Note: the PDK is modified. The flow below ran on IHP SG13G2 with a modified .lib file, in which the cells' delays, pin capacitances and power were randomly rescaled. The results are therefore not those of the original IHP SG13G2. The other PDK files (.lef, .gds, wire RC) are unchanged.

===== src/rtl/wb_arbiter_pkg.sv =====
// wb_arbiter_pkg: shared widths, grant encoding and writeback request type for the writeback arbiter
package wb_arbiter_pkg;
  localparam int XLEN = 64;
  localparam int REG_ADDR_W = 5;
  localparam int NUM_REGS = 32;
  typedef enum logic {GRANT_PIPE = 1'b0, GRANT_LU = 1'b1} grant_t;
  typedef struct packed {
    logic valid;
    logic [REG_ADDR_W-1:0] rd;
    logic [XLEN-1:0] data;
  } wb_req_t;
endpackage


===== src/rtl/wb_arbiter_if.sv =====
// wb_arbiter_if: pipeline, long-latency, register file and decode-lookup signals of the writeback arbiter
interface wb_arbiter_if;
  import wb_arbiter_pkg::*;
  logic pipe_valid, pipe_ready;
  logic [REG_ADDR_W-1:0] pipe_rd;
  logic [XLEN-1:0] pipe_data;
  logic lu_issue_valid, lu_issue_ready;
  logic [REG_ADDR_W-1:0] lu_issue_rd;
  logic lu_valid, lu_ready;
  logic [REG_ADDR_W-1:0] lu_rd;
  logic [XLEN-1:0] lu_data;
  logic we_regs;
  logic [REG_ADDR_W-1:0] w_regs_addr;
  logic [XLEN-1:0] w_regs_data;
  logic [REG_ADDR_W-1:0] rs1_addr, rs2_addr;
  logic rs1_busy, rs2_busy, rs1_fwd_valid, rs2_fwd_valid;
  logic [XLEN-1:0] rs1_fwd_data, rs2_fwd_data;
  modport master (
    output pipe_valid, pipe_rd, pipe_data, lu_issue_valid, lu_issue_rd, lu_valid, lu_rd, lu_data,
           rs1_addr, rs2_addr,
    input  pipe_ready, lu_issue_ready, lu_ready, we_regs, w_regs_addr, w_regs_data,
           rs1_busy, rs2_busy, rs1_fwd_valid, rs2_fwd_valid, rs1_fwd_data, rs2_fwd_data
  );
  modport slave (
    input  pipe_valid, pipe_rd, pipe_data, lu_issue_valid, lu_issue_rd, lu_valid, lu_rd, lu_data,
           rs1_addr, rs2_addr,
    output pipe_ready, lu_issue_ready, lu_ready, we_regs, w_regs_addr, w_regs_data,
           rs1_busy, rs2_busy, rs1_fwd_valid, rs2_fwd_valid, rs1_fwd_data, rs2_fwd_data
  );
endinterface


===== src/rtl/wb_scoreboard.sv =====
// wb_scoreboard: pending-destination vector for long-latency ops, issue gating and busy lookups
module wb_scoreboard
  import wb_arbiter_pkg::*;
(
  input  logic clk,
  input  logic rst,
  input  logic issue_valid,
  input  logic [REG_ADDR_W-1:0] issue_rd,
  output logic issue_ready,
  input  logic clr_valid,
  input  logic [REG_ADDR_W-1:0] clr_rd,
  input  logic [REG_ADDR_W-1:0] rs1_addr,
  input  logic [REG_ADDR_W-1:0] rs2_addr,
  input  logic rs1_mask,
  input  logic rs2_mask,
  output logic rs1_busy,
  output logic rs2_busy
);
  logic [NUM_REGS-1:0] pending, set_vec, clr_vec;
  assign issue_ready = !pending[issue_rd];
  assign set_vec = (issue_valid && issue_ready && issue_rd != '0) ? NUM_REGS'(1) << issue_rd : '0;
  assign clr_vec = clr_valid ? NUM_REGS'(1) << clr_rd : '0;
  // set applied after clear so a same-cycle reissue of the retiring rd stays pending
  always_ff @(posedge clk or posedge rst)
    if (rst) pending <= '0;
    else pending <= (pending & ~clr_vec) | set_vec;
  assign rs1_busy = pending[rs1_addr] && !rs1_mask;
  assign rs2_busy = pending[rs2_addr] && !rs2_mask;
endmodule


===== src/rtl/wb_arbiter.sv =====
// wb_arbiter: round-robin merge of pipeline and long-latency results onto the register file write port.
// Define WB_ARB_BYPASS_EN to forward the current write to decode sources.
module wb_arbiter
  import wb_arbiter_pkg::*;
(
  input logic clk,
  input logic rst,
  wb_arbiter_if.slave bus
);
  wb_req_t hold, pipe_src;
  grant_t last_grant;
  logic grant_pipe, grant_lu, we, rs1_fwd, rs2_fwd;
  logic [REG_ADDR_W-1:0] wr_rd;
  logic [XLEN-1:0] wr_data;
  always_comb begin
    pipe_src = hold.valid ? hold : wb_req_t'{valid: bus.pipe_valid, rd: bus.pipe_rd, data: bus.pipe_data};
    grant_pipe = pipe_src.valid && (!bus.lu_valid || last_grant == GRANT_LU);
    grant_lu = bus.lu_valid && !grant_pipe;
    wr_rd = grant_pipe ? pipe_src.rd : grant_lu ? bus.lu_rd : '0;
    wr_data = grant_pipe ? pipe_src.data : grant_lu ? bus.lu_data : '0;
    we = (grant_pipe || grant_lu) && wr_rd != '0;
  end
  always_ff @(posedge clk or posedge rst)
    if (rst) begin
      hold <= '0;
      last_grant <= GRANT_LU;
    end else begin
      if (pipe_src.valid && bus.lu_valid) last_grant <= grant_lu ? GRANT_LU : GRANT_PIPE;
      if (hold.valid && grant_pipe) hold.valid <= 1'b0;
      else if (!hold.valid && bus.pipe_valid && !grant_pipe) hold <= pipe_src;
    end
  assign bus.pipe_ready = !hold.valid;
  assign bus.lu_ready = grant_lu;
  assign bus.we_regs = we;
  assign bus.w_regs_addr = we ? wr_rd : '0;
  assign bus.w_regs_data = we ? wr_data : '0;
`ifdef WB_ARB_BYPASS_EN
  assign rs1_fwd = we && wr_rd == bus.rs1_addr && bus.rs1_addr != '0;
  assign rs2_fwd = we && wr_rd == bus.rs2_addr && bus.rs2_addr != '0;
  assign bus.rs1_fwd_data = bus.w_regs_data;
  assign bus.rs2_fwd_data = bus.w_regs_data;
`else
  assign rs1_fwd = 1'b0;
  assign rs2_fwd = 1'b0;
  assign bus.rs1_fwd_data = '0;
  assign bus.rs2_fwd_data = '0;
`endif
  assign bus.rs1_fwd_valid = rs1_fwd;
  assign bus.rs2_fwd_valid = rs2_fwd;
  wb_scoreboard u_sb (
    .clk(clk),
    .rst(rst),
    .issue_valid(bus.lu_issue_valid),
    .issue_rd(bus.lu_issue_rd),
    .issue_ready(bus.lu_issue_ready),
    .clr_valid(grant_lu),
    .clr_rd(bus.lu_rd),
    .rs1_addr(bus.rs1_addr),
    .rs2_addr(bus.rs2_addr),
    .rs1_mask(rs1_fwd),
    .rs2_mask(rs2_fwd),
    .rs1_busy(bus.rs1_busy),
    .rs2_busy(bus.rs2_busy)
  );
endmodule


===== src/flat_wrapper.sv =====
// flat-port wrapper written by rule: the top's interface ports become plain ports
module wb_arbiter_flat import wb_arbiter_pkg::*;
  (clk, rst, bus_pipe_valid, bus_pipe_rd, bus_pipe_data, bus_lu_issue_valid, bus_lu_issue_rd, bus_lu_valid, bus_lu_rd, bus_lu_data, bus_rs1_addr, bus_rs2_addr, bus_pipe_ready, bus_lu_issue_ready, bus_lu_ready, bus_we_regs, bus_w_regs_addr, bus_w_regs_data, bus_rs1_busy, bus_rs2_busy, bus_rs1_fwd_valid, bus_rs2_fwd_valid, bus_rs1_fwd_data, bus_rs2_fwd_data);
  wb_arbiter_if bus_i ();
  input logic clk;
  input logic rst;
  input wire logic [$bits(bus_i.pipe_valid)-1:0] bus_pipe_valid;
  input wire logic [$bits(bus_i.pipe_rd)-1:0] bus_pipe_rd;
  input wire logic [$bits(bus_i.pipe_data)-1:0] bus_pipe_data;
  input wire logic [$bits(bus_i.lu_issue_valid)-1:0] bus_lu_issue_valid;
  input wire logic [$bits(bus_i.lu_issue_rd)-1:0] bus_lu_issue_rd;
  input wire logic [$bits(bus_i.lu_valid)-1:0] bus_lu_valid;
  input wire logic [$bits(bus_i.lu_rd)-1:0] bus_lu_rd;
  input wire logic [$bits(bus_i.lu_data)-1:0] bus_lu_data;
  input wire logic [$bits(bus_i.rs1_addr)-1:0] bus_rs1_addr;
  input wire logic [$bits(bus_i.rs2_addr)-1:0] bus_rs2_addr;
  output wire logic [$bits(bus_i.pipe_ready)-1:0] bus_pipe_ready;
  output wire logic [$bits(bus_i.lu_issue_ready)-1:0] bus_lu_issue_ready;
  output wire logic [$bits(bus_i.lu_ready)-1:0] bus_lu_ready;
  output wire logic [$bits(bus_i.we_regs)-1:0] bus_we_regs;
  output wire logic [$bits(bus_i.w_regs_addr)-1:0] bus_w_regs_addr;
  output wire logic [$bits(bus_i.w_regs_data)-1:0] bus_w_regs_data;
  output wire logic [$bits(bus_i.rs1_busy)-1:0] bus_rs1_busy;
  output wire logic [$bits(bus_i.rs2_busy)-1:0] bus_rs2_busy;
  output wire logic [$bits(bus_i.rs1_fwd_valid)-1:0] bus_rs1_fwd_valid;
  output wire logic [$bits(bus_i.rs2_fwd_valid)-1:0] bus_rs2_fwd_valid;
  output wire logic [$bits(bus_i.rs1_fwd_data)-1:0] bus_rs1_fwd_data;
  output wire logic [$bits(bus_i.rs2_fwd_data)-1:0] bus_rs2_fwd_data;
  assign bus_i.pipe_valid = bus_pipe_valid;
  assign bus_i.pipe_rd = bus_pipe_rd;
  assign bus_i.pipe_data = bus_pipe_data;
  assign bus_i.lu_issue_valid = bus_lu_issue_valid;
  assign bus_i.lu_issue_rd = bus_lu_issue_rd;
  assign bus_i.lu_valid = bus_lu_valid;
  assign bus_i.lu_rd = bus_lu_rd;
  assign bus_i.lu_data = bus_lu_data;
  assign bus_i.rs1_addr = bus_rs1_addr;
  assign bus_i.rs2_addr = bus_rs2_addr;
  assign bus_pipe_ready = bus_i.pipe_ready;
  assign bus_lu_issue_ready = bus_i.lu_issue_ready;
  assign bus_lu_ready = bus_i.lu_ready;
  assign bus_we_regs = bus_i.we_regs;
  assign bus_w_regs_addr = bus_i.w_regs_addr;
  assign bus_w_regs_data = bus_i.w_regs_data;
  assign bus_rs1_busy = bus_i.rs1_busy;
  assign bus_rs2_busy = bus_i.rs2_busy;
  assign bus_rs1_fwd_valid = bus_i.rs1_fwd_valid;
  assign bus_rs2_fwd_valid = bus_i.rs2_fwd_valid;
  assign bus_rs1_fwd_data = bus_i.rs1_fwd_data;
  assign bus_rs2_fwd_data = bus_i.rs2_fwd_data;
  wb_arbiter u_core (.clk(clk), .rst(rst), .bus(bus_i));
endmodule

===== config.mk =====
export PLATFORM = ihp-sg13g2
export DESIGN_NAME = wb_arbiter_flat
export DESIGN_NICKNAME = d
export VERILOG_FILES = /design/src/rtl/wb_arbiter_pkg.sv /design/src/rtl/wb_arbiter_if.sv /design/src/rtl/wb_scoreboard.sv /design/src/rtl/wb_arbiter.sv /design/src/flat_wrapper.sv
export SDC_FILE = /design/constraint.sdc
export NUM_CORES = 1
export LEC_CHECK = 0
export ABC_CLOCK_PERIOD_IN_PS = 3950
export BUFFER_PORTS_ARGS = -buffer_cell sg13g2_buf_4
export CELL_PAD_IN_SITES_DETAIL_PLACEMENT = 2
export CELL_PAD_IN_SITES_GLOBAL_PLACEMENT = 2
export CORE_MARGIN = 20
export CORE_UTILIZATION = 33
export CTS_CLUSTER_DIAMETER = 150
export CTS_CLUSTER_SIZE = 7
export DETAILED_ROUTE_END_ITERATION = 8
export GPL_TIMING_DRIVEN = 0
export HOLD_SLACK_MARGIN = 0.1
export LIB_FILES = /design/modified/sg13g2_stdcell_typ_1p20V_25C.lib
export PLACE_DENSITY_LB_ADDON = 0.2
export RECOVER_POWER = 50
export SLEW_MARGIN = 20
export SYNTH_ARGS = -nofsm -noshare
export SYNTH_HDL_FRONTEND = slang
export SYNTH_SLANG_ARGS = --single-unit

===== constraint.sdc =====
create_clock -name clk -period 3.95 [get_ports clk]
set_input_delay 0.5925 -clock clk [delete_from_list [all_inputs] [get_ports clk]]
set_output_delay 0.5925 -clock clk [all_outputs]
set_load 0.02 [all_outputs]

===== ihp-sg13g2_excerpts/config.mk =====
# Some lines of ihp-sg13g2/config.mk
# A value set with ?= is a default, which the design's own settings replace.
export DONT_USE_CELLS += \
sg13g2_lgcp_1 \
sg13g2_sighold \
sg13g2_slgcp_1 \
sg13g2_dfrbp_2
export CORE_MARGIN ?= 17.5
export PLACE_DENSITY ?= 0.65
export MIN_ROUTING_LAYER    ?= Metal2
export MAX_ROUTING_LAYER    ?= Metal5

===== ihp-sg13g2_excerpts/tech.lef =====
# Some lines of ihp-sg13g2/lef/sg13g2_tech.lef
LAYER Metal1
  TYPE ROUTING ;
  DIRECTION HORIZONTAL ;
  PITCH 0.42 ;
  WIDTH 0.16 ;
END Metal1
LAYER Metal2
  TYPE ROUTING ;
  DIRECTION VERTICAL ;
  PITCH 0.48 ;
  WIDTH 0.20 ;
END Metal2
LAYER Metal3
  TYPE ROUTING ;
  DIRECTION HORIZONTAL ;
  PITCH 0.42 ;
  WIDTH 0.20 ;
END Metal3
LAYER Metal4
  TYPE ROUTING ;
  DIRECTION VERTICAL ;
  PITCH 0.48 ;
  WIDTH 0.20 ;
END Metal4
LAYER Metal5
  TYPE ROUTING ;
  DIRECTION HORIZONTAL ;
  PITCH 0.42 ;
  WIDTH 0.20 ;
END Metal5
# Some lines of ihp-sg13g2/lef/sg13g2_stdcell.lef
SITE CoreSite
  CLASS CORE ;
  SIZE 0.48 BY 3.78 ;
END CoreSite

===== ihp-sg13g2_excerpts/setRC.tcl =====
# Some lines of ihp-sg13g2/setRC.tcl
# Resistance in kohm and capacitance in pF, per um of wire. Final timing uses extracted values instead.
set_layer_rc -layer Metal2 -resistance 2.53519E-03 -capacitance 1.69121E-04
set_layer_rc -layer Metal3 -resistance 1.54329E-03 -capacitance 1.82832E-04
set_layer_rc -layer Metal4 -resistance 6.31424E-04 -capacitance 1.66454E-04
set_layer_rc -layer Metal5 -resistance 6.84051E-04 -capacitance 8.57431E-05
set_wire_rc -signal -resistance 2.07259E-03 -capacitance 1.73072E-04
set_wire_rc -clock -resistance 2.48603E-03 -capacitance 1.44812E-04

===== ihp-sg13g2_excerpts/modified/cells.lib =====
/* modified .lib: these are not the original PDK's values */
/* An excerpt, not the whole library; the values are the modified ones that the flow read. Cells:
   for some kinds of gate, the type with the most instances after synthesis of run 1. Some cells of
   the worst setup path after synthesis of run 1 are included. Some of that path's arcs have their
   delay table, with only the index points near the path's slews and loads. Where several tables fit
   an arc's edges, the slowest sets its delay; tables that set no delay on this path are left out.
   Further tables are examples, with their first few index points only. Other cells, attributes and
   tables are omitted. */
/* /design/modified/sg13g2_stdcell_typ_1p20V_25C.lib (modified) */
library (sg13g2_stdcell_typ_1p20V_25C) {
  delay_model : table_lookup;
  capacitive_load_unit (1,pf);
  leakage_power_unit : "1pW";
  time_unit : "1ns";
  voltage_unit : "1V";
  nom_voltage : 1.2;
  power_lut_template (POWER_7x7ds1) {
    variable_1 : input_transition_time;
    variable_2 : total_output_net_capacitance;
  }
  lu_table_template (TIMING_DELAY_7x7ds1) {
    variable_1 : input_net_transition;
    variable_2 : total_output_net_capacitance;
  }
  power_lut_template (passive_POWER_7x1ds1) {
    variable_1 : input_transition_time;
  }
  cell (sg13g2_a21oi_1) {
    area : 9.072;
    cell_leakage_power : 74.41;
    pin (Y) {
      direction : "output";
      function : "!((A1*A2)+B1)";
      timing () {
        related_pin : "B1";
        timing_sense : negative_unate;
        timing_type : combinational;
        when : "(A1 * !A2)";
        cell_rise (TIMING_DELAY_7x7ds1) {
          index_1 ("0.0186, 0.0966");
          index_2 ("0.001, 0.0234");
          values ( \
            "0.0354014, 0.142306", \
            "0.0571794, 0.170495" \
          );
        }
      }
    }
    pin (A1) {
      direction : "input";
      capacitance : 0.00455102;
    }
    pin (A2) {
      direction : "input";
      capacitance : 0.00460473;
    }
    pin (B1) {
      direction : "input";
      capacitance : 0.00434622;
    }
  }
  cell (sg13g2_and2_1) {
    area : 9.072;
    cell_leakage_power : 74.3094;
    pin (X) {
      direction : "output";
      function : "(A*B)";
    }
    pin (A) {
      direction : "input";
      capacitance : 0.00386469;
    }
    pin (B) {
      direction : "input";
      capacitance : 0.0038549;
    }
  }
  cell (sg13g2_and3_2) {
    area : 12.7008;
    pin (X) {
      direction : "output";
      function : "(A*B*C)";
      timing () {
        related_pin : "A";
        timing_sense : positive_unate;
        timing_type : combinational;
        cell_fall (TIMING_DELAY_7x7ds1) {
          index_1 ("0.0186, 0.0966");
          index_2 ("0.001, 0.0468");
          values ( \
            "0.056329, 0.106763", \
            "0.0862924, 0.137495" \
          );
        }
      }
    }
    pin (A) {
      direction : "input";
      capacitance : 0.00388278;
    }
    pin (B) {
      direction : "input";
      capacitance : 0.00383642;
    }
    pin (C) {
      direction : "input";
      capacitance : 0.00384232;
    }
  }
  cell (sg13g2_buf_1) {
    area : 7.2576;
    cell_leakage_power : 63.9839;
    pin (X) {
      direction : "output";
      function : "A";
      internal_power () {
        related_pin : "A";
        rise_power (POWER_7x7ds1) {
          index_1 ("0.0186, 0.0966, 0.174");
          index_2 ("0.001, 0.0234");
          values ( \
            "0.00422867, 0.00453207", \
            "0.00402786, 0.00427654", \
            "0.00405597, 0.0042384" \
          );
        }
      }
    }
    pin (A) {
      direction : "input";
      capacitance : 0.00332718;
    }
  }
  cell (sg13g2_buf_2) {
    area : 9.072;
    pin (X) {
      direction : "output";
      function : "A";
      timing () {
        related_pin : "A";
        timing_sense : positive_unate;
        timing_type : combinational;
        cell_fall (TIMING_DELAY_7x7ds1) {
          index_1 ("0.0186, 0.0966, 0.174");
          index_2 ("0.001, 0.0468");
          values ( \
            "0.0433439, 0.0870233", \
            "0.0691034, 0.113706", \
            "0.0860392, 0.131994" \
          );
        }
      }
    }
    pin (A) {
      direction : "input";
      capacitance : 0.00385031;
    }
  }
  cell (sg13g2_dfrbpq_1) {
    area : 48.9888;
    cell_leakage_power : 239.943;
    pin (Q) {
      direction : "output";
      function : "IQ";
      timing () {
        related_pin : "CLK";
        timing_sense : non_unate;
        timing_type : rising_edge;
        cell_rise (TIMING_DELAY_7x7ds1) {
          index_1 ("0.0186, 0.0966");
          index_2 ("0.001, 0.0234, 0.039");
          values ( \
            "0.0875347, 0.124071, 0.148328", \
            "0.108574, 0.145433, 0.169755" \
          );
        }
      }
    }
    pin (CLK) {
      direction : "input";
      capacitance : 0.00418222;
      internal_power () {
        rise_power (passive_POWER_7x1ds1) {
          index_1 ("0.0186, 0.0966");
          values ( \
            "0.00872697, 0.0084218" \
          );
        }
      }
    }
    pin (D) {
      direction : "input";
      capacitance : 0.00214363;
    }
    pin (RESET_B) {
      direction : "input";
      capacitance : 0.00768086;
    }
    ff (IQ,IQN) {
      clear : "RESET_B'";
      clocked_on : "CLK";
      next_state : "D";
    }
  }
  cell (sg13g2_inv_1) {
    area : 5.4432;
    cell_leakage_power : 28.9815;
    pin (Y) {
      direction : "output";
      function : "!(A)";
    }
    pin (A) {
      direction : "input";
      capacitance : 0.00389973;
    }
  }
  cell (sg13g2_inv_2) {
    area : 7.2576;
    pin (Y) {
      direction : "output";
      function : "!(A)";
      timing () {
        related_pin : "A";
        timing_sense : negative_unate;
        timing_type : combinational;
        cell_rise (TIMING_DELAY_7x7ds1) {
          index_1 ("0.0186, 0.0966, 0.174");
          index_2 ("0.001, 0.0468");
          values ( \
            "0.0101926, 0.0480522", \
            "0.0191882, 0.0722281", \
            "0.0235561, 0.0912598" \
          );
        }
      }
    }
    pin (A) {
      direction : "input";
      capacitance : 0.00771784;
    }
  }
  cell (sg13g2_mux2_1) {
    area : 18.144;
    cell_leakage_power : 105.926;
    pin (X) {
      direction : "output";
      function : "(!S*A0)+(S*A1)";
      timing () {
        related_pin : "A0";
        timing_sense : positive_unate;
        timing_type : combinational;
        cell_rise (TIMING_DELAY_7x7ds1) {
          index_1 ("0.0186, 0.0966");
          index_2 ("0.001, 0.0234, 0.039");
          values ( \
            "0.0466575, 0.0883638, 0.114579", \
            "0.0676308, 0.109534, 0.135806" \
          );
        }
      }
      internal_power () {
        related_pin : "S";
        rise_power (POWER_7x7ds1) {
          index_1 ("0.0186, 0.0966, 0.174");
          index_2 ("0.001, 0.0234");
          values ( \
            "0.0084414, 0.00879535", \
            "0.00835645, 0.00869246", \
            "0.00832743, 0.0085976" \
          );
        }
      }
    }
    pin (A0) {
      direction : "input";
      capacitance : 0.00383716;
    }
    pin (A1) {
      direction : "input";
      capacitance : 0.00398076;
    }
    pin (S) {
      direction : "input";
      capacitance : 0.00696943;
    }
  }
  cell (sg13g2_nand2_1) {
    area : 7.2576;
    cell_leakage_power : 59.3093;
    pin (Y) {
      direction : "output";
      function : "!(A*B)";
      timing () {
        related_pin : "A";
        timing_sense : negative_unate;
        timing_type : combinational;
        cell_rise (TIMING_DELAY_7x7ds1) {
          index_1 ("0.0186, 0.0966, 0.174");
          index_2 ("0.001, 0.0234, 0.039");
          values ( \
            "0.0140852, 0.0538534, 0.0806595", \
            "0.0270975, 0.0802981, 0.10806", \
            "0.0335912, 0.101251, 0.132329" \
          );
        }
      }
    }
    pin (A) {
      direction : "input";
      capacitance : 0.00320338;
    }
    pin (B) {
      direction : "input";
      capacitance : 0.00330571;
    }
  }
  cell (sg13g2_nor2_1) {
    area : 7.2576;
    cell_leakage_power : 31.5109;
    pin (Y) {
      direction : "output";
      function : "!(A+B)";
      timing () {
        related_pin : "A";
        timing_sense : negative_unate;
        timing_type : combinational;
        cell_rise (TIMING_DELAY_7x7ds1) {
          index_1 ("0.0186, 0.0966");
          index_2 ("0.001, 0.0234");
          values ( \
            "0.0343973, 0.141792", \
            "0.0538007, 0.167313" \
          );
        }
      }
    }
    pin (A) {
      direction : "input";
      capacitance : 0.00328393;
    }
    pin (B) {
      direction : "input";
      capacitance : 0.00315258;
    }
  }
  cell (sg13g2_o21ai_1) {
    area : 9.072;
    cell_leakage_power : 50.656;
    pin (Y) {
      direction : "output";
      function : "!((A1+A2)*B1)";
      timing () {
        related_pin : "B1";
        timing_sense : negative_unate;
        timing_type : combinational;
        when : "(!A1 * A2)";
        cell_fall (TIMING_DELAY_7x7ds1) {
          index_1 ("0.0186, 0.0966");
          index_2 ("0.001, 0.0234, 0.039");
          values ( \
            "0.024426, 0.100337, 0.151748", \
            "0.041055, 0.131924, 0.184109" \
          );
        }
      }
    }
    pin (A1) {
      direction : "input";
      capacitance : 0.00370871;
    }
    pin (A2) {
      direction : "input";
      capacitance : 0.00367466;
    }
    pin (B1) {
      direction : "input";
      capacitance : 0.00353059;
    }
  }
  cell (sg13g2_or2_1) {
    area : 9.072;
    cell_leakage_power : 59.7454;
    pin (X) {
      direction : "output";
      function : "(A+B)";
      timing () {
        related_pin : "A";
        timing_sense : positive_unate;
        timing_type : combinational;
        cell_rise (TIMING_DELAY_7x7ds1) {
          index_1 ("0.0186, 0.0966, 0.174");
          index_2 ("0.001, 0.0234");
          values ( \
            "0.0428387, 0.0929792", \
            "0.0710831, 0.121621", \
            "0.0892977, 0.140497" \
          );
        }
      }
    }
    pin (A) {
      direction : "input";
      capacitance : 0.00367844;
    }
    pin (B) {
      direction : "input";
      capacitance : 0.00342271;
    }
  }
  cell (sg13g2_tielo) {
    area : 7.2576;
    cell_leakage_power : 39.3366;
    pin (L_LO) {
      direction : "output";
      function : "0";
    }
  }
  cell (sg13g2_xnor2_1) {
    area : 14.5152;
    cell_leakage_power : 111.017;
    pin (Y) {
      direction : "output";
      function : "!(A^B)";
      timing () {
        related_pin : "A";
        timing_sense : non_unate;
        timing_type : combinational;
        cell_rise (TIMING_DELAY_7x7ds1) {
          index_1 ("0.0186, 0.0966, 0.174");
          index_2 ("0.001, 0.0234");
          values ( \
            "0.0326377, 0.111849", \
            "0.0491627, 0.13115", \
            "0.0594283, 0.14782" \
          );
        }
      }
    }
    pin (A) {
      direction : "input";
      capacitance : 0.00685858;
    }
    pin (B) {
      direction : "input";
      capacitance : 0.00620774;
    }
  }
}

Results with the modified .lib:
## Cells and area after synthesis of run 1, for the excerpt's cell types

Cells by type:

| cell type | number | area (um^2) |
|---|---|---|
| buf_1 | 163 | 1183.0 |
| mux2_1 | 139 | 2522.0 |
| dfrbpq_1 | 103 | 5045.8 |
| a21oi_1 | 84 | 762.0 |
| nand2_1 | 83 | 602.4 |
| o21ai_1 | 40 | 362.9 |
| inv_1 | 24 | 130.6 |
| buf_2 | 19 | 172.4 |
| nor2_1 | 14 | 101.6 |
| or2_1 | 7 | 63.5 |
| and2_1 | 6 | 54.4 |
| xnor2_1 | 1 | 14.5 |
| and3_2 | 1 | 12.7 |
| inv_2 | 1 | 7.3 |
| tielo | 1 | 7.3 |
| types not in the excerpt (16) | 169 | 2478.4 |
| all cells | 855 | 13520.9 |

## Worst setup path after synthesis of run 1, arc by arc

Ideal clock, no wire load.

| launch | value |
|---|---|
| path type | input-to-output |
| input arrival | 0.5925 ns |

Arcs:

| cell type | timing arc | edge in and out | input transition (ns) | output load (pF) | arc delay (ns) |
|---|---|---|---|---|---|
| buf_2 | A->X | rise->rise | 0.0000 | 0.0334 | 0.0686 |
| o21ai_1 | B1->Y | rise->fall | 0.0552 | 0.0038 | 0.0425 |
| buf_2 | A->X | fall->fall | 0.0355 | 0.0266 | 0.0734 |
| inv_2 | A->Y | fall->rise | 0.0377 | 0.0386 | 0.0465 |
| a22oi_1 | A2->Y | rise->fall | 0.0492 | 0.0077 | 0.0716 |
| and3_2 | A->X | fall->fall | 0.0670 | 0.0162 | 0.0918 |
| buf_8 | A->X | fall->fall | 0.0322 | 0.0831 | 0.0700 |
| buf_8 | A->X | fall->fall | 0.0330 | 0.0424 | 0.0600 |
| a21oi_1 | B1->Y | fall->rise | 0.0225 | 0.0200 | 0.1274 |

| end of the path | value |
|---|---|
| arrival | 1.2444 ns |
| required time | 3.3575 ns |
| path slack | 2.1131 ns |

Results with the modified .lib:
==> results.py, run 1 <==
metrics = {
    "outcome": {
        "status": "complete, but fails checks",
        "violations": "max-fanout violations",
    },
    "floorplan": {
        "dieArea_mm2": 0.05877,
        "core_region_area_mm2": 0.03972,
        "row_count": 52,
        "die_h_um": 242.4,
        "ios": 363,
        "dieWidth_um": 242.4,
        "tap_cells": 0,
        "initial_core_util": 0.3404,
    },
    "timing": {
        "drv_fanout": 1,
        "slew_headroom": 0.8498,
        "holdWs_ps": 181.1,
        "clock_skew_ps": 5.915,
        "setup_viol": 0,
        "rsz0062_at_grt": "no",
        "fin_crit_sh": 0.7185,
        "worst_pin_slew_ps": 376.5,
        "max_freq_mhz": 352.4,
        "fin_crit_ps": 2838,
        "fin_setup_tns_ps": 0,
        "hold_viol": 0,
        "final_max_slew_viol_count": 0,
    },
    "worst_setup_path": {
        "worstSetupEndpointType": "output port",
        "cp.required_ps": 3360,
        "setup.worst_path.class": "input port to output port",
        "critPathLaunchType": "input port",
        "crit_fanout": 8,
        "worstPathArrival_ps": 2250,
    },
    "final_layout": {
        "fin_cells": 1298,
        "fin_nets": 1449,
        "drive_gt1_frac": 0.1995,
        "final_util": 0.4760,
        "area_growth_pct": 39.83,
        "antennaDiodeCount": 0,
    },
    "placed_design": {
        "io_buffers": 222,
        "dpl.cell_count": 1272,
        "place.gp.congestion": 0.6126,
        "dpl.hpwl_mm": 40.39,
    },
    "yosys": {
        "yosys_warnings": 1,
        "yosys-top-cells-area": "dfrbpq_1 (37%), mux2_1 (19%), buf_1 (8.7%)",
        "syn_inst": 855,
        "seq_area_frac_synth": 0.3732,
        "syn_avg_cell_area_um2": 15.81,
        "synth_top_cell_by_area": "dfrbpq_1",
        "ys.flop_type": "dfrbpq_1",
        "syn_area_mm2": 0.01352,
        "ys_seq_elements": 103,
        "yosysTopAreaCellShare": 0.3732,
        "yosys.cell_types.count": 31,
    },
    "clocking": {
        "cts_num_sinks": 103,
        "cts_resized": 0,
        "clockBufferDepth": 2,
        "cts_setup_buffers": 0,
        "cts_tree": "done",
        "clk_latency_ps": 250,
        "hold_buffers": 0,
        "htreeDepth": 4,
        "cts-buffers-inserted": 17,
        "cts.clk_slew.worst_paths_ps": 20,
        "cts_root_buf": "buf_8",
    },
    "global_routing": {
        "grt_start_max_net_pins": 17,
        "grt_pass1_wl_mm": 67.28,
        "grt_overflow": 0,
        "antenna_found_initial": 0,
        "grtUsageTotal": 0.1042,
        "grt_pass1_vias": 8104,
    },
    "pwr": {
        "sw_frac_of_total": 0.3626,
        "intPower_mw": 2.873,
        "power_density_mw_per_mm2": 238.5,
        "power.switching_mw": 1.635,
        "peakVddDrop_mv": 4.420,
        "combPwrFrac": 0.385,
        "leakagePower_nw": 914.6,
        "total_power_mw": 4.508,
        "clockPowerShare": 0.199,
        "pwr-share-seq": 0.416,
    },
    "job": {
        "cap_violations": 0,
    },
    "route": {
        "drtPass1Iterations": 4,
        "ant_nets": 0,
        "drtIter0Drc": 336,
        "drc": 0,
        "viasPerCell": 5.527,
        "wl_mm": 46.91,
        "dr_total_vias": 7174,
        "wl_per_cell_um": 36.14,
    },
    "worst_hold_path": {
        "min_path_type": "flop to flop",
    },
}
## synth_stat cells, types with 8 or more instances
cell      instances
o21ai_1          40
nand3_1          76
mux2_1          139
mux4_1           25
nor2b_1           8
buf_2            19
nand2b_1         12
nor3_1            8
nand2_1          83
dfrbpq_1        103
buf_1           163
a21oi_1          84
nor2_1           14
a21o_1           15
inv_1            24
## cell type report
cell class / count / area (µm²)
fillers: 2615 / 20810
inverters: 25 / 136.1
multi-input cells: 535 / 6762
clock buffers: 17 / 749.3
flip-flops and latches: 103 / 5046
clock inverters: 9 / 48.99
tie cells: 130 / 943.5
plain buffers: 191 / 1519
repair buffers: 288 / 3701
## power by group through the flow
| stage | sequential (mW) | clock [mW] | combinational, mW |
|---|---|---|---|
| after global routing | 1.92 | 0.947 | 1.87 |
| after global placement | 1.88 | 0 | 1.64 |
| final | 1.88 | 0.897 | 1.73 |
| after detailed placement | 1.87 | 0 | 1.74 |
| after CTS | 1.88 | 0.909 | 1.74 |
| after floorplan | 1.80 | 0 | 1.16 |
## worst max-delay path, stage by stage
cell     delay, ps
buf_1           70
buf_1          200
nand2_1        140
nand2_1         40
buf_2           70
buf_1          200
nand3_1         80
and3_2         100
buf_8           60
buf_1          240
buf_8          110
buf_1          120
a21oi_1        110
buf_4          100
## flip-flops by register name, indices dropped and copies added, names as in the netlist
register             count
u_core.hold             70
u_core.u_sb.pending     32
u_core.last_grant        1
## cells in the final DEF (no fill, tap or decap)
master / n
a21o_1: 15
a21oi_1: 84
a22oi_1: 1
and2_1: 6
and3_2: 1
buf_1: 238
buf_16: 16
buf_2: 11
buf_4: 223
buf_8: 7
dfrbpq_1: 103
dlygate4sd2_1: 1
inv_1: 34
mux2_1: 139
mux4_1: 25
nand2_1: 84
nand2b_1: 12
nand3_1: 76
nand3b_1: 2
nor2_1: 14
nor2_2: 1
nor2b_1: 8
nor3_1: 10
nor4_1: 5
o21ai_1: 40
or2_1: 7
or3_1: 3
or4_1: 1
tielo: 130
xnor2_1: 1
## per-layer routing
metal   global-route usage  wire length [µm]
Metal2              0.2583             25220
Metal3              0.1665             21110
Metal4            0.002008               582
Metal5                   0                 0
## path summary, 6_finish.rpt
check	endpoint	startpoint	depth (start not counted)	slack, ps
setup / recovery	bus_w_regs_data[24]	bus_lu_valid	14	1110
hold / removal	u_core.hold[16]$_DFFE_PP0P_	u_core.hold[16]$_DFFE_PP0P_	1	180
setup reg to reg	u_core.hold[18]$_DFFE_PP0P_	u_core.hold[69]$_DFFE_PP0P_	9	2530
hold reg to reg	u_core.hold[16]$_DFFE_PP0P_	u_core.hold[16]$_DFFE_PP0P_	1	180
max in group asynchronous	u_core.u_sb.pending[25]$_DFF_PP0_	rst	6	2620
min in group asynchronous	u_core.last_grant$_DFFE_PP1P_	rst	4	840
## through the flow
stage,worst slack (ps),area (µm²)
floorplan,1834,14460
global route,980.8,18910
CTS,1196,18960
finish,1112,18910
detailed placement,1202,18160
global placement,1243,17680
## kinds of logic after synthesis
group,Yosys count,share of synthesized area
AO/OA/AOI/OAI,140,0.09809
flip-flops,103,0.3732
AND/OR/NAND/NOR,230,0.1453
other,1,0.0005368
multiplexers,164,0.2570
buffers and inverters,216,0.1248
XOR/XNOR,1,0.001074
(Power assumes the default switching activity.)
==> inputs of run 2 (changes only) <==
--- a/config.mk
+++ b/config.mk
@@ -5,12 +5,13 @@
 export SDC_FILE = /design/constraint.sdc
 export NUM_CORES = 1
 export LEC_CHECK = 0
-export ABC_CLOCK_PERIOD_IN_PS = 3950
+export ABC_AREA = 1
+export ABC_CLOCK_PERIOD_IN_PS = 2600
 export BUFFER_PORTS_ARGS = -buffer_cell sg13g2_buf_4
 export CELL_PAD_IN_SITES_DETAIL_PLACEMENT = 2
 export CELL_PAD_IN_SITES_GLOBAL_PLACEMENT = 2
 export CORE_MARGIN = 20
-export CORE_UTILIZATION = 33
+export CORE_UTILIZATION = 25
 export CTS_CLUSTER_DIAMETER = 150
 export CTS_CLUSTER_SIZE = 7
 export DETAILED_ROUTE_END_ITERATION = 8
==> constraint.sdc (replaced) <==
create_clock -name clk -period 2.6 [get_ports clk]
set_input_delay 0.39 -clock clk [delete_from_list [all_inputs] [get_ports clk]]
set_output_delay 0.39 -clock clk [all_outputs]
set_load 0.02 [all_outputs]
Results with the modified .lib:
==> results.py, run 2 <==
metrics = {
    "clocking": {
        "clk_latency_ps": 250,
        "cts_root_buf": "buf_8",
        "hold_buffers": 0,
        "cts_resized": 1,
        "cts_num_sinks": 103,
        "cts_setup_buffers": 0,
        "htreeDepth": 4,
        "cts_tree": "done",
        "cts.clk_slew.worst_paths_ps": 20,
        "clockBufferDepth": 2,
        "cts-buffers-inserted": 17,
    },
    "timing": {
        "final_max_slew_viol_count": 0,
        "drv_fanout": 1,
        "slew_headroom": 0.8930,
        "worst_pin_slew_ps": 268.3,
        "fin_crit_ps": 2418,
        "max_freq_mhz": 413.5,
        "clock_skew_ps": 7.210,
        "fin_setup_tns_ps": 0,
        "hold_viol": 0,
        "fin_crit_sh": 0.9300,
        "rsz0062_at_grt": "no",
        "setup_viol": 0,
    },
    "yosys": {
        "seq_area_frac_synth": 0.3466,
        "yosysTopAreaCellShare": 0.3466,
        "yosys_warnings": 1,
        "synth_top_cell_by_area": "dfrbpq_1",
        "ys_seq_elements": 103,
        "synth_common_cells": "nand2_1 (346), o21ai_1 (272), inv_1 (221)",
        "synth.most_common_cell": "nand2_1",
        "syn_avg_cell_area_um2": 11.01,
        "ys.flop_type": "dfrbpq_1",
        "yosys.cell_types.count": 23,
        "syn_inst": 1322,
        "syn_area_mm2": 0.01456,
        "yosys-top-cells-area": "dfrbpq_1 (35%), nand2_1 (17%), o21ai_1 (17%)",
    },
    "worst_setup_path": {
        "setup.worst_path.class": "input port to output port",
        "worstPathArrival_ps": 2030,
        "slowest_delay_ps": 140,
        "crit_fanout": 8,
        "worstSetupEndpointType": "output port",
        "critical_path.slowest_cell": "buf_1",
        "cp.required_ps": 2210,
        "critPathLaunchType": "input port",
        "cpLargestDelayFamily": "buffers and inverters",
        "path_cells": "buf_1, nand2_1, o21ai_1, buf_4, buf_2, nand2_2, buf_4, inv_8, buf_1, nand2_2, buf_4, o21ai_1, nor2_1, nand3b_1, buf_4, buf_16, buf_4, buf_8, buf_1, nand2_1, inv_1, buf_4",
        "critPathBufInv": 14,
        "critPathMostFrequentCell": "buf_4",
    },
    "floorplan": {
        "core_region_area_mm2": 0.05738,
        "dieArea_mm2": 0.07914,
        "row_count": 63,
        "die_h_um": 281.3,
        "tap_cells": 0,
        "dieWidth_um": 281.3,
        "ios": 363,
        "initial_core_util": 0.2537,
    },
    "global_routing": {
        "grt_start_max_net_pins": 17,
        "grtUsageTotal": 0.09310,
        "grt_overflow": 0,
        "grt_pass1_vias": 10422,
        "grt_pass1_wl_mm": 82.52,
        "antenna_found_initial": 0,
    },
    "pwr": {
        "leakagePower_nw": 1575,
        "sw_frac_of_total": 0.3943,
        "total_power_mw": 6.725,
        "peakVddDrop_mv": 7.069,
        "combPwrFrac": 0.394,
        "intPower_mw": 4.072,
        "power.switching_mw": 2.652,
        "clockPowerShare": 0.204,
        "pwr-share-seq": 0.401,
        "power_density_mw_per_mm2": 333.2,
    },
    "outcome": {
        "violations": "max-fanout violations",
        "status": "complete, but fails checks",
    },
    "final_layout": {
        "largest_reg_flops": 70,
        "nFillCells": 4259,
        "largestRegisters": "u_core.hold: 70 flops, u_core.u_sb.pending: 32 flops, u_core.last_grant: 1 flops",
        "largest-register": "u_core.hold",
        "final_common_cell": "nand2_1",
        "antennaDiodeCount": 0,
        "drive_gt1_frac": 0.1439,
        "final_cell_mix": "nand2_1 (346), buf_1 (286), o21ai_1 (272)",
        "fin_nets": 1944,
        "area_growth_pct": 38.65,
    },
    "route": {
        "drc": 0,
        "wl_per_cell_um": 31.60,
        "wl_mm": 56.66,
        "drtIter0Drc": 308,
        "dr_total_vias": 9265,
        "viasPerCell": 5.167,
        "ant_nets": 0,
        "drtPass1Iterations": 4,
    },
    "placed_design": {
        "place.gp.congestion": 0.6024,
        "io_buffers": 221,
        "dpl.hpwl_mm": 48.35,
    },
    "worst_hold_path": {
        "min_path_type": "flop to flop",
    },
    "job": {
        "cap_violations": 0,
    },
}
-- run 2: logic make-up (layout without fill, tap and decap cells) --
group | after synthesis | in the layout | share of synthesized area
and+or+nand+nor | 502 | 502 | 0.2716
DFF | 103 | 103 | 0.3466
xor gates and xnor gates | 1 | 1 | 0.0009970
AOI/OAI and AO/OA | 280 | 280 | 0.1747
muxes | 5 | 5 | 0.006231
other | 1 | 130 | 0.0004985
buffers and inverters | 430 | 772 | 0.1994
-- run 2: per-layer routing --
metal | track usage | vias up | wire (µm)
Metal5 | 0 | - | 10
Metal4 | 0 | 2 | 830
Metal3 | 0.1622 | 93 | 27400
Metal2 | 0.2152 | 4278 | 28420
Metal1 | - | 4892 | -
-- run 2: worst paths after layout --
kind                                               start                           endpoint  slack (ps)  cells past startpoint
max                                         bus_lu_valid                bus_w_regs_data[19]         180                     22
min                        u_core.last_grant$_DFFE_PP1P_      u_core.last_grant$_DFFE_PP1P_         160                      1
max reg2reg                  u_core.hold[69]$_DFFE_PP0P_   u_core.u_sb.pending[8]$_DFF_PP0_        1160                     14
min reg2reg                u_core.last_grant$_DFFE_PP1P_      u_core.last_grant$_DFFE_PP1P_         160                      1
max in group asynchronous                            rst        u_core.hold[67]$_DFFE_PP0P_        1330                      7
min in group asynchronous                            rst  u_core.u_sb.pending[28]$_DFF_PP0_         760                      4
-- run 2: area by class of cell --
type / instances / area [µm²] / share of cell area
Clock inverter: 9 / 48.99 / 0.002427
Tie cell: 130 / 943.5 / 0.04674
Inverter: 222 / 1221 / 0.06049
Clock buffer: 17 / 749.3 / 0.03712
Buffer: 208 / 1675 / 0.08297
Timing Repair Buffer: 316 / 3899 / 0.1932
Sequential cell: 103 / 5046 / 0.2500
Multi-Input combinational cell: 788 / 6603 / 0.3271
-- run 2: power by group through the flow --
stage	Clock, mW	Combinational, mW	Sequential (mW)
4_1_cts	1.39	2.67	2.70
2_1_floorplan	0	1.65	2.57
6_report	1.37	2.65	2.70
3_3_place_gp	0	2.50	2.71
3_5_place_dp	0	2.66	2.71
5_1_grt	1.46	2.94	2.75
-- run 2: through the flow --
stage               hold WS, ps  utilization  area [µm²]  setup slack (ps)  std cells
finish                    162.6       0.3518       20190             181.9       1793
global placement          154.0       0.3259       18700             97.91       1672
floorplan                 147.7            -       15500             686.4       1451
CTS                       163.6       0.3519       20190             35.90       1793
global route              166.6       0.3518       20190             48.87       1793
detailed placement        158.2       0.3380       19390            -113.5       1767
==> inputs of run 3 (changes only) <==
--- a/config.mk
+++ b/config.mk
@@ -7,7 +7,7 @@
 export LEC_CHECK = 0
 export ABC_AREA = 1
 export ABC_CLOCK_PERIOD_IN_PS = 2600
-export BUFFER_PORTS_ARGS = -buffer_cell sg13g2_buf_4
+export BUFFER_PORTS_ARGS = -buffer_cell sg13g2_buf_2
 export CELL_PAD_IN_SITES_DETAIL_PLACEMENT = 2
 export CELL_PAD_IN_SITES_GLOBAL_PLACEMENT = 2
 export CORE_MARGIN = 20
Results with the modified .lib:
==> results.py, run 3 (synthesis gave the netlist of run 2 again) <==
metrics = {
    "placed_design": {
        "placed_area_mm2": 0.01820,
        "place.gp.congestion": 0.6022,
        "io_buffers": 221,
        "place_ws_ps": -131.0,
        "dpl.hpwl_mm": 48.10,
    },
    "outcome": {
        "status": "complete, but fails checks",
        "violations": "max-fanout violations",
    },
    "final_layout": {
        "finalInstanceArea_mm2": 0.01900,
        "multi_input_area_mm2": 0.006599,
        "final_common_cell": "nand2_1",
        "final_cell_mix": "nand2_1 (347), buf_1 (284), o21ai_1 (272)",
        "largest_reg_flops": 70,
        "antennaDiodeCount": 0,
        "drive_gt1_frac": 0.1455,
        "seq_area_mm2": 0.005046,
        "largestRegisters": "u_core.hold: 70 flops, u_core.u_sb.pending: 32 flops, u_core.last_grant: 1 flops",
        "largest-register": "u_core.hold",
        "fin_nets": 1945,
        "area_growth_pct": 30.48,
        "nFillCells": 4352,
        "final_util": 0.3311,
    },
    "clocking": {
        "clockBufferDepth": 2,
        "cts_resized": 1,
        "cts_root_buf": "buf_8",
        "cts_setup_buffers": 0,
        "cts_num_sinks": 103,
        "hold_buffers": 0,
        "cts_tree": "done",
        "cts-buffers-inserted": 17,
        "htreeDepth": 4,
        "clk_latency_ps": 250,
        "cts.clk_slew.worst_paths_ps": 20,
    },
    "route": {
        "drtPass1Iterations": 4,
        "metal3_length_mm": 27.50,
        "ant_nets": 0,
        "wl_metal4_mm": 1.278,
        "viasPerCell": 5.159,
        "dr_total_vias": 9255,
        "drc": 0,
        "drtIter0Drc": 296,
        "wl_per_cell_um": 31.34,
        "wl_mm": 56.22,
        "wl_metal2_mm": 27.45,
    },
    "timing": {
        "fin_crit_sh": 0.9254,
        "holdWs_ps": 164.5,
        "clock_skew_ps": 7.909,
        "slew_headroom": 0.8983,
        "max_freq_mhz": 415.6,
        "setup_viol": 0,
        "fin_crit_ps": 2406,
        "fin_setup_tns_ps": 0,
        "final_max_slew_viol_count": 0,
        "drv_fanout": 1,
        "hold_viol": 0,
        "rsz0062_at_grt": "no",
        "worst_slack_ps": 194.0,
        "worst_pin_slew_ps": 254.9,
    },
    "floorplan": {
        "dieArea_mm2": 0.07914,
        "row_count": 63,
        "core_region_area_mm2": 0.05738,
        "die_h_um": 281.3,
        "ios": 363,
        "initial_core_util": 0.2537,
        "dieWidth_um": 281.3,
        "tap_cells": 0,
    },
    "global_routing": {
        "grtUsageTotal": 0.09219,
        "antenna_found_initial": 0,
        "grt_use_metal2": 0.2123,
        "grt_overflow": 0,
        "grt_pass1_vias": 10335,
        "top_usage_layer": "Metal2",
        "grt_use_metal4": 0,
        "grt_pass1_wl_mm": 81.55,
        "grt_start_max_net_pins": 17,
        "gr-usage-metal3": 0.1613,
    },
    "worst_setup_path": {
        "critical_path.slowest_cell": "buf_2",
        "slowest_delay_ps": 170,
        "regToRegSetupSlack_ps": 1210,
        "worstPathArrival_ps": 2020,
        "path_cells": "buf_2, nand2_1, o21ai_1, buf_4, buf_2, nand2_1, buf_4, inv_8, buf_1, nand2_2, buf_4, o21ai_1, nor2_1, nand3b_1, buf_4, buf_16, buf_2, buf_8, buf_1, nand2_1, inv_1, buf_2",
        "worstSetupEndpointType": "output port",
        "critPathLaunchType": "input port",
        "setup.worst_path.class": "input port to output port",
        "crit_fanout": 8,
        "cp.required_ps": 2210,
        "cpLargestDelayFamily": "buffers and inverters",
        "critPathBufInv": 14,
    },
    "worst_hold_path": {
        "min_path_type": "flop to flop",
    },
    "pwr": {
        "peakVddDrop_mv": 4.279,
        "power_density_mw_per_mm2": 344.7,
        "leakagePower_nw": 1606,
    },
    "job": {
        "cap_violations": 0,
    },
}
## run 3: cell types whose count changed in the layout (fill, tap and decap cells not counted)
cell           before  now
buf_1             286  284
nand2_1           346  347
nand2_2             2    1
buf_4             225    6
buf_2               6  229
dlygate4sd2_1       1    0
## run 3: worst paths after layout
check                                              start                                to  depth (start not counted)
setup / recovery                            bus_lu_valid               bus_w_regs_data[41]                         22
hold / removal             u_core.last_grant$_DFFE_PP1P_     u_core.last_grant$_DFFE_PP1P_                          1
hold reg to reg            u_core.last_grant$_DFFE_PP1P_     u_core.last_grant$_DFFE_PP1P_                          1
setup reg to reg             u_core.hold[69]$_DFFE_PP0P_  u_core.u_sb.pending[8]$_DFF_PP0_                         14
min in group asynchronous                            rst  u_core.u_sb.pending[4]$_DFF_PP0_                          4
max in group asynchronous                            rst       u_core.hold[24]$_DFFE_PP0P_                          7
## run 3: per-stage QoR
| step | total power [mW] | std cells |
|---|---|---|
| finish | 6.549 | 1794 |
| detailed placement | 5.214 | 1768 |
| CTS | 6.598 | 1794 |
| global placement | 5.045 | 1672 |
| global route | 6.974 | 1794 |
| floorplan | 4.229 | 1451 |
## run 3: report_power, final
group	switching, mW	internal, mW	total, mW
Sequential	0.303	2.39	2.69
Clock	0.676	0.691	1.37
Combinational	1.63	0.853	2.49
Total	2.61	3.93	6.55
## run 3: cell type report
class / count / share of cell area
clock inverters: 9 / 0.002579
inverters: 222 / 0.06428
repair buffers: 317 / 0.1425
flip-flops and latches: 103 / 0.2656
multi-input cells: 788 / 0.3474
clock buffers: 17 / 0.03945
tie cells: 130 / 0.04967
plain buffers: 208 / 0.08854
## run 3: routing by layer
layer / part of all wire / up-vias
Metal5: 0.000018 / -
Metal3: 0.49 / 97
Metal4: 0.023 / 2
Metal1: - / 4897
Metal2: 0.49 / 4259
## run 3: worst register-to-register path: stages (launching register included)
cell and delay [ps]:
dfrbpq_1 90, buf_4 60, o21ai_1 100, buf_4 90
buf_2 100, nand2_1 50, buf_4 80, inv_8 20
buf_1 140, nand2b_1 60, buf_1 130, buf_1 100
buf_1 130, o21ai_1 110, nand2_1 40
